`config.mk`:
```
export PLATFORM = ihp-sg13g2
export DESIGN_NAME = alu_and_cmp_unit_flat
export DESIGN_NICKNAME = d
export VERILOG_FILES = /design/src/rtl/alu_and_cmp_unit_if.sv /design/src/rtl/alu_and_cmp_unit.sv /design/src/flat_wrapper.sv
export SDC_FILE = /design/constraint.sdc
export NUM_CORES = 1
export LEC_CHECK = 0
export ABC_AREA = 1
export BUFFER_PORTS_ARGS = -buffer_cell sg13g2_buf_2
export CAP_MARGIN = 20
export CELL_PAD_IN_SITES_DETAIL_PLACEMENT = 1
export CELL_PAD_IN_SITES_GLOBAL_PLACEMENT = 1
export CORE_MARGIN = 30
export CORE_UTILIZATION = 36
export CTS_CLUSTER_SIZE = 5
export DETAILED_ROUTE_END_ITERATION = 10
export MAX_ROUTING_LAYER = Metal4
export PLACE_DENSITY_LB_ADDON = 0.1
export SLEW_MARGIN = 0
export SYNTH_ARGS = -nofsm -noshare
export SYNTH_HDL_FRONTEND = slang
export SYNTH_SLANG_ARGS = --single-unit
```
`constraint.sdc`:
```
create_clock -name clk -period 0.9 [get_ports clk]
set_input_delay 0.045 -clock clk [delete_from_list [all_inputs] [get_ports clk]]
set_output_delay 0.045 -clock clk [all_outputs]
set_load 0.01 [all_outputs]
```
`src/rtl/alu_and_cmp_unit_if.sv`:
```
// Operation request / result bus for alu_and_cmp_unit.
// Latency: n/a (wires only); the slave registers results one cycle after in_valid.
// Backpressure: none; the slave accepts a request on every clock.
// Ports: master drives in_valid/op/a/b and observes out_valid/c/zero/sign;
//        slave observes the request and drives the result.
interface alu_and_cmp_unit_if #(
  parameter int WIDTH = 20
);
  logic             in_valid;
  logic [1:0]       op;
  logic [WIDTH-1:0] a;
  logic [WIDTH-1:0] b;
  logic             out_valid;
  logic [WIDTH-1:0] c;
  logic             zero;
  logic             sign;

  modport master (
    output in_valid, op, a, b,
    input  out_valid, c, zero, sign
  );

  modport slave (
    input  in_valid, op, a, b,
    output out_valid, c, zero, sign
  );
endinterface

```
`src/rtl/alu_and_cmp_unit.sv`:
```
// Registered ALU slice: AND, equality and unsigned >= compare with zero/sign flags.
// Latency: 1 cycle from an accepted request (in_valid at edge N) to out_valid after edge N.
// Backpressure: none; one request accepted per clock, results never stall.
// Ports: clk (rising edge), rst (async, active-high), bus (slave modport):
//        in_valid/op/a/b request, out_valid/c/zero/sign registered result.
module alu_and_cmp_unit #(
  parameter int WIDTH = 20
) (
  input  logic                  clk,
  input  logic                  rst,
  alu_and_cmp_unit_if.slave     bus
);

  localparam logic [1:0] OP_AND = 2'b00;
  localparam logic [1:0] OP_EQ  = 2'b01;
  localparam logic [1:0] OP_GET = 2'b10;

  logic             r_out_valid;
  logic [WIDTH-1:0] r_c;
  logic             r_zero;
  logic             r_sign;

  logic [WIDTH-1:0] w_and;
  logic             w_eq;
  logic             w_gt;
  logic [WIDTH-1:0] w_c;
  logic             w_zero;
  logic             w_sign;

  assign w_and = bus.a & bus.b;
  assign w_eq  = (bus.a == bus.b);
  // Operands are unsigned; the MSB carries magnitude, not sign.
  assign w_gt  = (bus.a > bus.b);

  always_comb begin
    w_c    = '0;
    w_zero = 1'b0;
    w_sign = 1'b0;
    case (bus.op)
      OP_AND: begin
        w_c    = w_and;
        w_zero = (w_and == '0);
        w_sign = w_and[WIDTH-1];
      end
      OP_EQ: begin
        w_zero = w_eq;
      end
      OP_GET: begin
        // zero/sign encode the three-way result; both low means a < b.
        w_zero = w_eq;
        w_sign = w_gt;
      end
      default: begin
        // NOP clears the flags but still produces a result pulse.
      end
    endcase
  end

  // Result fields only move on an accepted request so they hold between pulses.
  always_ff @(posedge clk or posedge rst) begin
    if (rst) begin
      r_out_valid <= 1'b0;
      r_c         <= '0;
      r_zero      <= 1'b0;
      r_sign      <= 1'b0;
    end else begin
      r_out_valid <= bus.in_valid;
      if (bus.in_valid) begin
        r_c    <= w_c;
        r_zero <= w_zero;
        r_sign <= w_sign;
      end
    end
  end

  assign bus.out_valid = r_out_valid;
  assign bus.c         = r_c;
  assign bus.zero      = r_zero;
  assign bus.sign      = r_sign;

endmodule

```
`src/flat_wrapper.sv`:
```
// flat-port wrapper written by rule: the top's interface ports become plain ports
module alu_and_cmp_unit_flat 
#(
  parameter int WIDTH = 20
)
  (clk, rst, bus_in_valid, bus_op, bus_a, bus_b, bus_out_valid, bus_c, bus_zero, bus_sign);
  alu_and_cmp_unit_if #(.WIDTH(WIDTH)) bus_i ();
  input  logic clk;
  input  logic rst;
  input wire logic [$bits(bus_i.in_valid)-1:0] bus_in_valid;
  input wire logic [$bits(bus_i.op)-1:0] bus_op;
  input wire logic [$bits(bus_i.a)-1:0] bus_a;
  input wire logic [$bits(bus_i.b)-1:0] bus_b;
  output wire logic [$bits(bus_i.out_valid)-1:0] bus_out_valid;
  output wire logic [$bits(bus_i.c)-1:0] bus_c;
  output wire logic [$bits(bus_i.zero)-1:0] bus_zero;
  output wire logic [$bits(bus_i.sign)-1:0] bus_sign;
  assign bus_i.in_valid = bus_in_valid;
  assign bus_i.op = bus_op;
  assign bus_i.a = bus_a;
  assign bus_i.b = bus_b;
  assign bus_out_valid = bus_i.out_valid;
  assign bus_c = bus_i.c;
  assign bus_zero = bus_i.zero;
  assign bus_sign = bus_i.sign;
  alu_and_cmp_unit #(.WIDTH(WIDTH)) u_core (.clk(clk), .rst(rst), .bus(bus_i));
endmodule
```
==> impl_metrics.ini, run 1 <==
[placed_design]
hpwl_microns = 6900
place_congestion = 0.648
dp.cells = 305
port_buffers = 67

[finish]
layout.nets = 358
area_growth_pct = 33.6
antenna_cells = 0
drive_gt1_share_pct = 27.9
final_cells = 312

[route]
wl_per_cell_microns = 24.9
wl_microns = 7780
via_count = 1632
drt_iter0_drc = 51
drtPass1Iterations = 4
drc = 0
viasPerCell = 5.23
ant_nets = 0

[setup_path]
cp.required_ps = 970
cp-start-kind = input pin
critical_path_class = input pin to flop
setup.worst_path.end_class = flop
crit_fanout = 2
arrival_ps = 880

[clock_network]
clk_path_buf_depth = 2
cts_tree = done
cts_setup_buffers = 0
clk_pin_slew_ps = 50
insertion_delay_ps = 190
clock-sinks = 23
ctsRootBufferMaster = buf_4
cts.htree.levels = 2
post_cts_resize_count = 0
cts_buffers = 5

[power_and_ir_drop]
clock_power_share_pct = 19.0
powerDensity_mw_per_mm2 = 620
power_uw = 2260
pwr-share-seq_pct = 63.6
intPower_uw = 1820
p_leak_uw = 0.204
switching_share_pct = 19.6
peakVddDrop_mv = 5.70
p_sw_uw = 443
pwr-share-comb_pct = 17.3

[global_routing]
antenna_found_initial = 0
grt_use_total_pct = 6.73
grt_max_degree = 9
grt-ovfl-total = 0
grt_pass1_wl_microns = 11600
grt_pass1_vias = 1801

[floorplan]
io_pins = 68
initial_core_util_pct = 38.0
die_y_microns = 147
rows = 22
tap_cells = 0
dieWidth_microns = 147
die-area_sq_mm = 0.0216
core-area_sq_mm = 0.00719

[job]
maxCapViolations = 0

[synthesis]
synth_commonest_cells = 63 x nand2_1, 25 x o21ai_1, 23 x dfrbpq_1
yosysMostFrequentCell = nand2_1
ys.flop_type = dfrbpq_1
seq_area_frac_synth_pct = 41.3
syn_inst = 211
ys_ff_latch = 23
syn_avg_cell_area_sq_um = 12.9
yosysWarningCount = 1
syn-num-nets = 256
synth.area.top_cells = dfrbpq_1 41%, nand2_1 17%, o21ai_1 8.3%
synth_top_area_cell = dfrbpq_1
synth_top_area_share_pct = 41.3
synth_area_sq_mm = 0.00273
ys_types = 21

[sta]
slew_viol_final = 0
setup_violations = 0
max_freq_ghz = 1.23
layout_worst_path_cycle_share_pct = 90.4
rsz0062_at_grt = false
maxSlewHeadroom_pct = 93.2
min_period_ps = 814
skew_ps = 0
worstMarginPinSlew_ps = 170
fanout_violations = 0
hold_viol = 0

[status]
status = finished, final reports clean

[min_path]
hp-class = input pin to flop
-- kinds of logic after synthesis --
logic type,share of synthesized area [%]
AOI/OAI and AO/OA,11.1
and+or+nand+nor,35.4
buffers and inverters,5.85
DFF,41.3
xor gates and xnor gates,6.38
-- layout by cell type (no fill, tap or decap) --
cell	Yosys	layout
nand3b_1	1	1
xor2_1	7	7
nor3_2	4	4
nand2b_1	8	8
nor2b_2	1	1
nand4_1	4	4
a22oi_1	2	2
nor2b_1	9	9
buf_1	4	27
nor2_1	12	12
xnor2_1	5	5
buf_4	0	7
nand2_1	63	63
a21oi_1	6	6
inv_1	20	21
o21ai_1	25	25
nand2_2	3	3
dfrbpq_1	23	23
buf_2	0	69
nor3_1	1	1
inv_2	3	3
nor4_1	1	1
dlygate4sd3_1	0	1
nand3_1	9	9
-- worst paths after layout --
path	from	end	slack, ps	cells past startpoint
worst max-delay path	bus_b[18]	u_core.bus.zero$_DFFE_PP0P_	90	9
worst min-delay path	bus_a[16]	u_core.bus.c[16]$_DFFE_PP0P_	70	3
worst max register to register	u_core.bus.sign$_DFFE_PP0P_	u_core.bus.sign$_DFFE_PP0P_	440	2
worst min register to register	u_core.bus.c[11]$_DFFE_PP0P_	u_core.bus.c[11]$_DFFE_PP0P_	290	2
max in group asynchronous	rst	u_core.bus.c[13]$_DFFE_PP0P_	480	3
min in group asynchronous	rst	u_core.bus.c[8]$_DFFE_PP0P_	180	2
-- routing by layer --
layer,up-vias,track usage [%],routed length (microns),part of all wire (%)
Metal5,-,-,0,0
Metal4,0,0.229,97,1.2
Metal3,13,8.06,3540,46
Metal2,724,11.5,4140,53
Metal1,895,-,-,-
-- cell type report --
| cell class | count | area, sq um |
|---|---|---|
| multi-input combinational | 161 | 1440 |
| sequential | 23 | 1130 |
| clock buffer | 5 | 72.6 |
| inverter | 23 | 131 |
| timing repair buffer | 99 | 867 |
| clock inverter | 1 | 5.44 |
| fill | 569 | 3540 |
-- per-stage QoR --
step	cell area [sq um]	hold WS (ps)	utilization [%]	worst slack, ps	setup TNS [ps]
global placement	3550	156	49.4	-116	-177
CTS	3650	63.2	50.8	82.6	0
finish	3650	67.7	50.8	86.4	0
detailed placement	3550	156	49.4	-130	-199
floorplan	2730	77.2	-	123	0
global route	3650	72.6	50.8	18.0	0
-- repair_timing --
action	CTS	global route
endpoints found under the hold margin	1	0
hold buffers	1	0
endpoints found under the setup margin	0	0
-- worst max-delay path: stages --
cell     delay (ps)
buf_2            70
xor2_1          110
inv_2            40
nand2_1          60
nor3_2          100
nand3_1         150
nor3_2          130
nand3_1         110
a22oi_1          80
-- power by group through the flow --
stage,Combinational (uW),Clock [uW],Sequential [uW]
after floorplan,180,0,1460
after global placement,387,0,1450
after detailed placement,395,0,1460
after CTS,399,444,1440
after global routing,439,476,1440
final,392,430,1440
-- sequential cells by signal (all words and copies together), names as in the netlist --
| register | flops |
|---|---|
| u_core.bus.sign | 1 |
| u_core.bus.c | 20 |
| u_core.bus.zero | 1 |
| u_core.bus.out_valid | 1 |
No activity file was read; power rests on OpenSTA's default activity.
==> run 2: changes to the inputs <==
ABC_AREA = default   (was 1)
CORE_UTILIZATION = 37   (was 36)
clock period = 0.8 ns   (was 0.9 ns; I/O delays follow)
==> run 2 against run 1 <==
The flow now finishes with violations (negative setup slack). Die area shrank 2.2%. Critical path depth fell by 2. Sequential cell count unchanged. Core utilization up 6.8 points. Cell area increased by 11%. Synthesized cell count fell by 9.0%. Combinational power grew 26%. Power grew 14%. Global-route usage increased by 0.80 points. Clock power increased by 8.6%. Largest power group unchanged. Highest routed layer unchanged.
==> impl_metrics.ini, run 2 <==
[status]
status = complete, but fails checks
violations = negative setup slack

[sta]
hold-worst-slack_ps = 78.8
slew_viol_final = 0
layout_worst_path_cycle_share_pct = 116
worstMarginPinSlew_ps = 221
setup_violations = 2
min_period_ps = 924
rsz0062_at_grt = true
fanout_violations = 0
max_freq_ghz = 1.08
maxSlewHeadroom_pct = 91.2
setup_ws_ps = -124
hold_viol = 0
skew_ps = 0

[floorplan]
rows = 22
die-area_sq_mm = 0.0212
dieWidth_microns = 145
tap_cells = 0
initial_core_util_pct = 38.2
die_y_microns = 145
core-area_sq_mm = 0.00707
io_pins = 68

[finish]
drive_gt1_share_pct = 23.8
stdcell_area_sq_mm = 0.00406
area_growth_pct = 50.4
largest_reg_flops = 20
layout.nets = 387
final_cells = 341
antenna_cells = 0
layout_common_cells = 74 x buf_1, 66 x buf_2, 43 x nand2_1
fillers = 545
layout_commonest_cell = buf_1

[synthesis]
yosysWarningCount = 1
ys.flop_type = dfrbpq_1
ys_ff_latch = 23
syn_inst = 192
synth_area_sq_mm = 0.00270
synth_top_area_cell = dfrbpq_1
synth_top_area_share_pct = 41.7
synth_commonest_cells = 45 x nand2_1, 30 x o21ai_1, 23 x dfrbpq_1
syn_avg_cell_area_sq_um = 14.1
ys_types = 26
yosysMostFrequentCell = nand2_1
synth.area.top_cells = dfrbpq_1 42%, nand2_1 12%, o21ai_1 10%
syn-num-nets = 237
seq_area_frac_synth_pct = 41.7

[clock_network]
clk_pin_slew_ps = 40
insertion_delay_ps = 190
cts_tree = done
cts_buffers = 5
ctsRootBufferMaster = buf_4
clk_path_buf_depth = 2
cts.htree.levels = 2
clock-sinks = 23

[route]
drc = 0
via_count = 1798
drtPass1Iterations = 4
viasPerCell = 5.27
ant_nets = 0
drt_iter0_drc = 80
wl_microns = 8580
wl_per_cell_microns = 25.2

[placed_design]
pre_cts_slack_ps = -270
hpwl_microns = 7600
dp.cells = 332
place_congestion = 0.662
placed_cell_area_sq_mm = 0.00385
port_buffers = 67

[power_and_ir_drop]
p_leak_uw = 0.173
peakVddDrop_mv = 4.08
powerDensity_mw_per_mm2 = 634

[setup_path]
setup.worst_path.end_class = flop
cp-start-kind = input pin
critical_path_class = input pin to flop
crit_fanout = 3
arrival_ps = 1000
cp.required_ps = 880

[global_routing]
grt_use_metal3_pct = 8.79
antenna_found_initial = 0
grtUsagemetal4_pct = 0
grt_pass1_wl_microns = 12900
grt_use_total_pct = 7.52
gr-usage-metal2_pct = 13.4
grt-ovfl-total = 0
grt_pass1_vias = 1986
grt_max_degree = 9
busiest_layer = Metal2

[job]
maxCapViolations = 0

[min_path]
hp-class = input pin to flop
run 2: cell types whose count changed after synthesis, sizes merged, moves of 4 or more:
cell / previous run / this run
or2: 0 / 4
a221oi: 0 / 7
o21ai: 25 / 30
nand2b: 8 / 13
nand2: 66 / 45
nor2: 12 / 5
nand3: 9 / 2
inv: 23 / 11
nor2b: 10 / 6
run 2: repair_timing:
item | in CTS | in global routing
hold buffers | 1 | 0
pin swaps | 1 | 6
endpoints found under the setup margin | 2 | 2
setup buffers | 0 | 2
hold endpoints to repair | 1 | 0
gates resized for setup | 2 | 6
run 2: final cells by class:
class	instances	area (sq um)	area share, %
multi-input cells	154	1490	36.7
repair buffers	147	1310	32.1
flip-flops and latches	23	1130	27.7
clock buffers	5	72.6	1.79
inverters	11	59.9	1.47
clock inverters	1	5.44	0.134
run 2: logic make-up after synthesis:
kind of cell	synth area share, %
buffers and inverters	3.29
AND/OR/NAND/NOR	29.7
multiplexers	0.672
flip-flops	41.7
XOR/XNOR	6.98
AO/OA/AOI/OAI	17.7
run 2: worst max-delay path, stage by stage:
cell and delay [ps]:
buf_16 60, or2_1 100, a221oi_1 220, and4_2 240
nand3_1 100, o21ai_1 130, mux2_1 110
run 2: path summary, 6_finish.rpt:
path	cells past startpoint	slack [ps]	endpoint	start
worst min-delay path	3	80	u_core.bus.sign$_DFFE_PP0P_	bus_in_valid
worst max register to register	2	360	u_core.bus.sign$_DFFE_PP0P_	u_core.bus.sign$_DFFE_PP0P_
worst max-delay path	7	-120	u_core.bus.zero$_DFFE_PP0P_	bus_b[17]
worst min register to register	2	290	u_core.bus.c[14]$_DFFE_PP0P_	u_core.bus.c[14]$_DFFE_PP0P_
max in group asynchronous	3	420	u_core.bus.c[15]$_DFFE_PP0P_	rst
min in group asynchronous	2	200	u_core.bus.zero$_DFFE_PP0P_	rst
run 2: per-stage QoR:
stage / utilization, % / setup TNS (ps) / total power [uW]
floorplan: - / -145 / 1820
global placement: 54.5 / -491 / 2090
detailed placement: 54.5 / -527 / 2100
CTS: 56.3 / -117 / 2570
global route: 57.5 / -391 / 2680
finish: 57.5 / -235 / 2580
run 2: per-layer routing:
layer	routed length, microns	vias to the layer above
Metal5	0	-
Metal4	34	0
Metal3	3770	12
Metal2	4780	807
Metal1	-	979
run 2: report_power, final:
| part | switching, uW | internal (uW) |
|---|---|---|
| clock network | 233 | 234 |
| logic | 240 | 253 |
| registers | 13.4 | 1600 |
| total | 487 | 2090 |
==> run 3: changes to the inputs <==
CORE_UTILIZATION = 30   (was 37)
SLEW_MARGIN = 10   (was 0)
==> run 3 against run 2 <==
The flow still finishes with violations (negative setup slack). Register-to-register slack worse by 30 ps. Critical path depth stayed put. Cell area is 0.71% higher. Fmax is 9.5% higher. Via count is 2.6% lower.
==> impl_metrics.ini, run 3 (synthesis gave the netlist of run 2 again) <==
[power_and_ir_drop]
peakVddDrop_mv = 6.43
power_uw = 2590
p_leak_uw = 0.290
powerDensity_mw_per_mm2 = 634

[route]
drt_iter0_drc = 90
drc = 0
ant_nets = 0
wl_microns = 8690
viasPerCell = 5.15
wl_metal3_microns = 3810
drtPass1Iterations = 4
via_count = 1751
wl_per_cell_microns = 25.6
wl_metal2_microns = 4820
wl_metal4_microns = 53

[sta]
slew_viol_final = 0
rsz0062_at_grt = true
setup_violations = 2
skew_ps = 0
fanout_violations = 0
setup_ws_ps = -43.9
worstMarginPinSlew_ps = 193
min_period_ps = 844
max_freq_ghz = 1.19
hold_viol = 0
layout_worst_path_cycle_share_pct = 105
maxSlewHeadroom_pct = 92.3

[global_routing]
grt_pass1_wl_microns = 13100
grt_max_degree = 9
grt_pass1_vias = 2010
grt-ovfl-total = 0
antenna_found_initial = 0
grt_use_total_pct = 6.87

[finish]
largest_reg_flops = 20
layout_common_cells = 70 x buf_1, 67 x buf_2, 45 x nand2_1
finish.utilization_pct = 45.8
antenna_cells = 0
drive_gt1_share_pct = 24.1
layout_commonest_cell = buf_1
area_growth_pct = 51.5
layout.nets = 386

[clock_network]
insertion_delay_ps = 190
clk_pin_slew_ps = 50
ctsRootBufferMaster = buf_4
clock-sinks = 23
cts_buffers = 5
cts_tree = done
cts.htree.levels = 2
clk_path_buf_depth = 2

[floorplan]
dieWidth_microns = 155
io_pins = 68
core-area_sq_mm = 0.00894
die-area_sq_mm = 0.0240
tap_cells = 0
initial_core_util_pct = 30.2
rows = 25
die_y_microns = 155

[min_path]
min_from = bus_in_valid
hold_depth = 3
hp-class = input pin to flop
min_to = u_core.bus.sign$_DFFE_PP0P_

[status]
violations = negative setup slack
status = complete, but fails checks

[setup_path]
cp-start-kind = input pin
slowest_delay_ps = 220
path_cells = buf_16 -> or2_1 -> a221oi_1 -> and4_2 -> nand3_1 -> o21ai_1 -> mux2_1
critical_path_class = input pin to flop
critPathTopFamily = simple AND/OR/NAND/NOR gates
worst-r2r-setup-slack_ps = 330
r2r-start = u_core.bus.sign$_DFFE_PP0P_
r2r_cells = 2
slowest_stage = and4_2
regToRegEndpoint = u_core.bus.sign$_DFFE_PP0P_
cp.required_ps = 880
cp.buffers_inverters = 1
setup.worst_path.end_class = flop
crit_fanout = 3
arrival_ps = 920

[placed_design]
hpwl_microns = 7830
place_congestion = 0.675
port_buffers = 67

[job]
maxCapViolations = 0
[run 3: worst max path at each step]
| stage | start | end | slack, ps | depth (start not counted) |
|---|---|---|---|---|
| floorplan | bus_a[17] | u_core.bus.zero$_DFFE_PP0P_ | -80 | 6 |
| global route | bus_b[5] | u_core.bus.sign$_DFFE_PP0P_ | -130 | 8 |
| detailed placement | bus_a[16] | u_core.bus.zero$_DFFE_PP0P_ | -270 | 7 |
| global placement | bus_a[17] | u_core.bus.zero$_DFFE_PP0P_ | -250 | 7 |
| CTS | bus_a[16] | u_core.bus.zero$_DFFE_PP0P_ | -50 | 7 |
| finish | bus_a[16] | u_core.bus.zero$_DFFE_PP0P_ | -40 | 7 |
[run 3: repair_timing]
action / in CTS / in global routing
setup buffers: 1 / 0
hold endpoints to repair: 1 / 0
hold buffers: 1 / 0
cloned: 0 / 0
endpoints found under the setup margin: 2 / 2
gates resized for setup: 4 / 1
pin swaps: 3 / 1
[run 3: report_power, final]
part           internal [uW]  total, uW  switching, uW
sequential              1600       1620           13.0
combinational            263        503            240
clock                    234        476            241
[run 3: layer usage]
| metal | part of all wire (%) | track usage [%] | vias up |
|---|---|---|---|
| Metal1 | - | - | 980 |
| Metal2 | 56 | 12.4 | 757 |
| Metal3 | 44 | 7.89 | 14 |
| Metal4 | 0.61 | 0 | 0 |
| Metal5 | 0 | - | - |
[run 3: worst reg2reg max path, delay by kind of cell, from the launching register on]
| kind | cells | stage delay, ps |
|---|---|---|
| AO/OA/AOI/OAI | 2 | 150 |
| flip-flops | 1 | 190 |
[run 3: cell type report]
| cell class | instances | area [sq um] |
|---|---|---|
| Fill cell | 692 | 4840 |
| Multi-Input combinational cell | 154 | 1490 |
| Timing Repair Buffer | 146 | 1340 |
| Sequential cell | 23 | 1130 |
| Clock buffer | 5 | 72.6 |
| Inverter | 11 | 59.9 |
| Clock inverter | 1 | 5.44 |
[run 3: metrics by stage]
| step | instance area (sq um) | setup slack [ps] | hold WS, ps | TNS [ps] | std cells |
|---|---|---|---|---|---|
| 5_1_grt | 4090 | -131 | 69.8 | -234 | 340 |
| 3_5_place_dp | 3910 | -273 | 171 | -539 | 332 |
| 2_1_floorplan | 2700 | -84.7 | 72.2 | -145 | 192 |
| 3_3_place_gp | 3910 | -253 | 173 | -497 | 332 |
| 4_1_cts | 4080 | -49.7 | 59.0 | -98.2 | 340 |
| 6_report | 4090 | -43.9 | 59.9 | -72.5 | 340 |
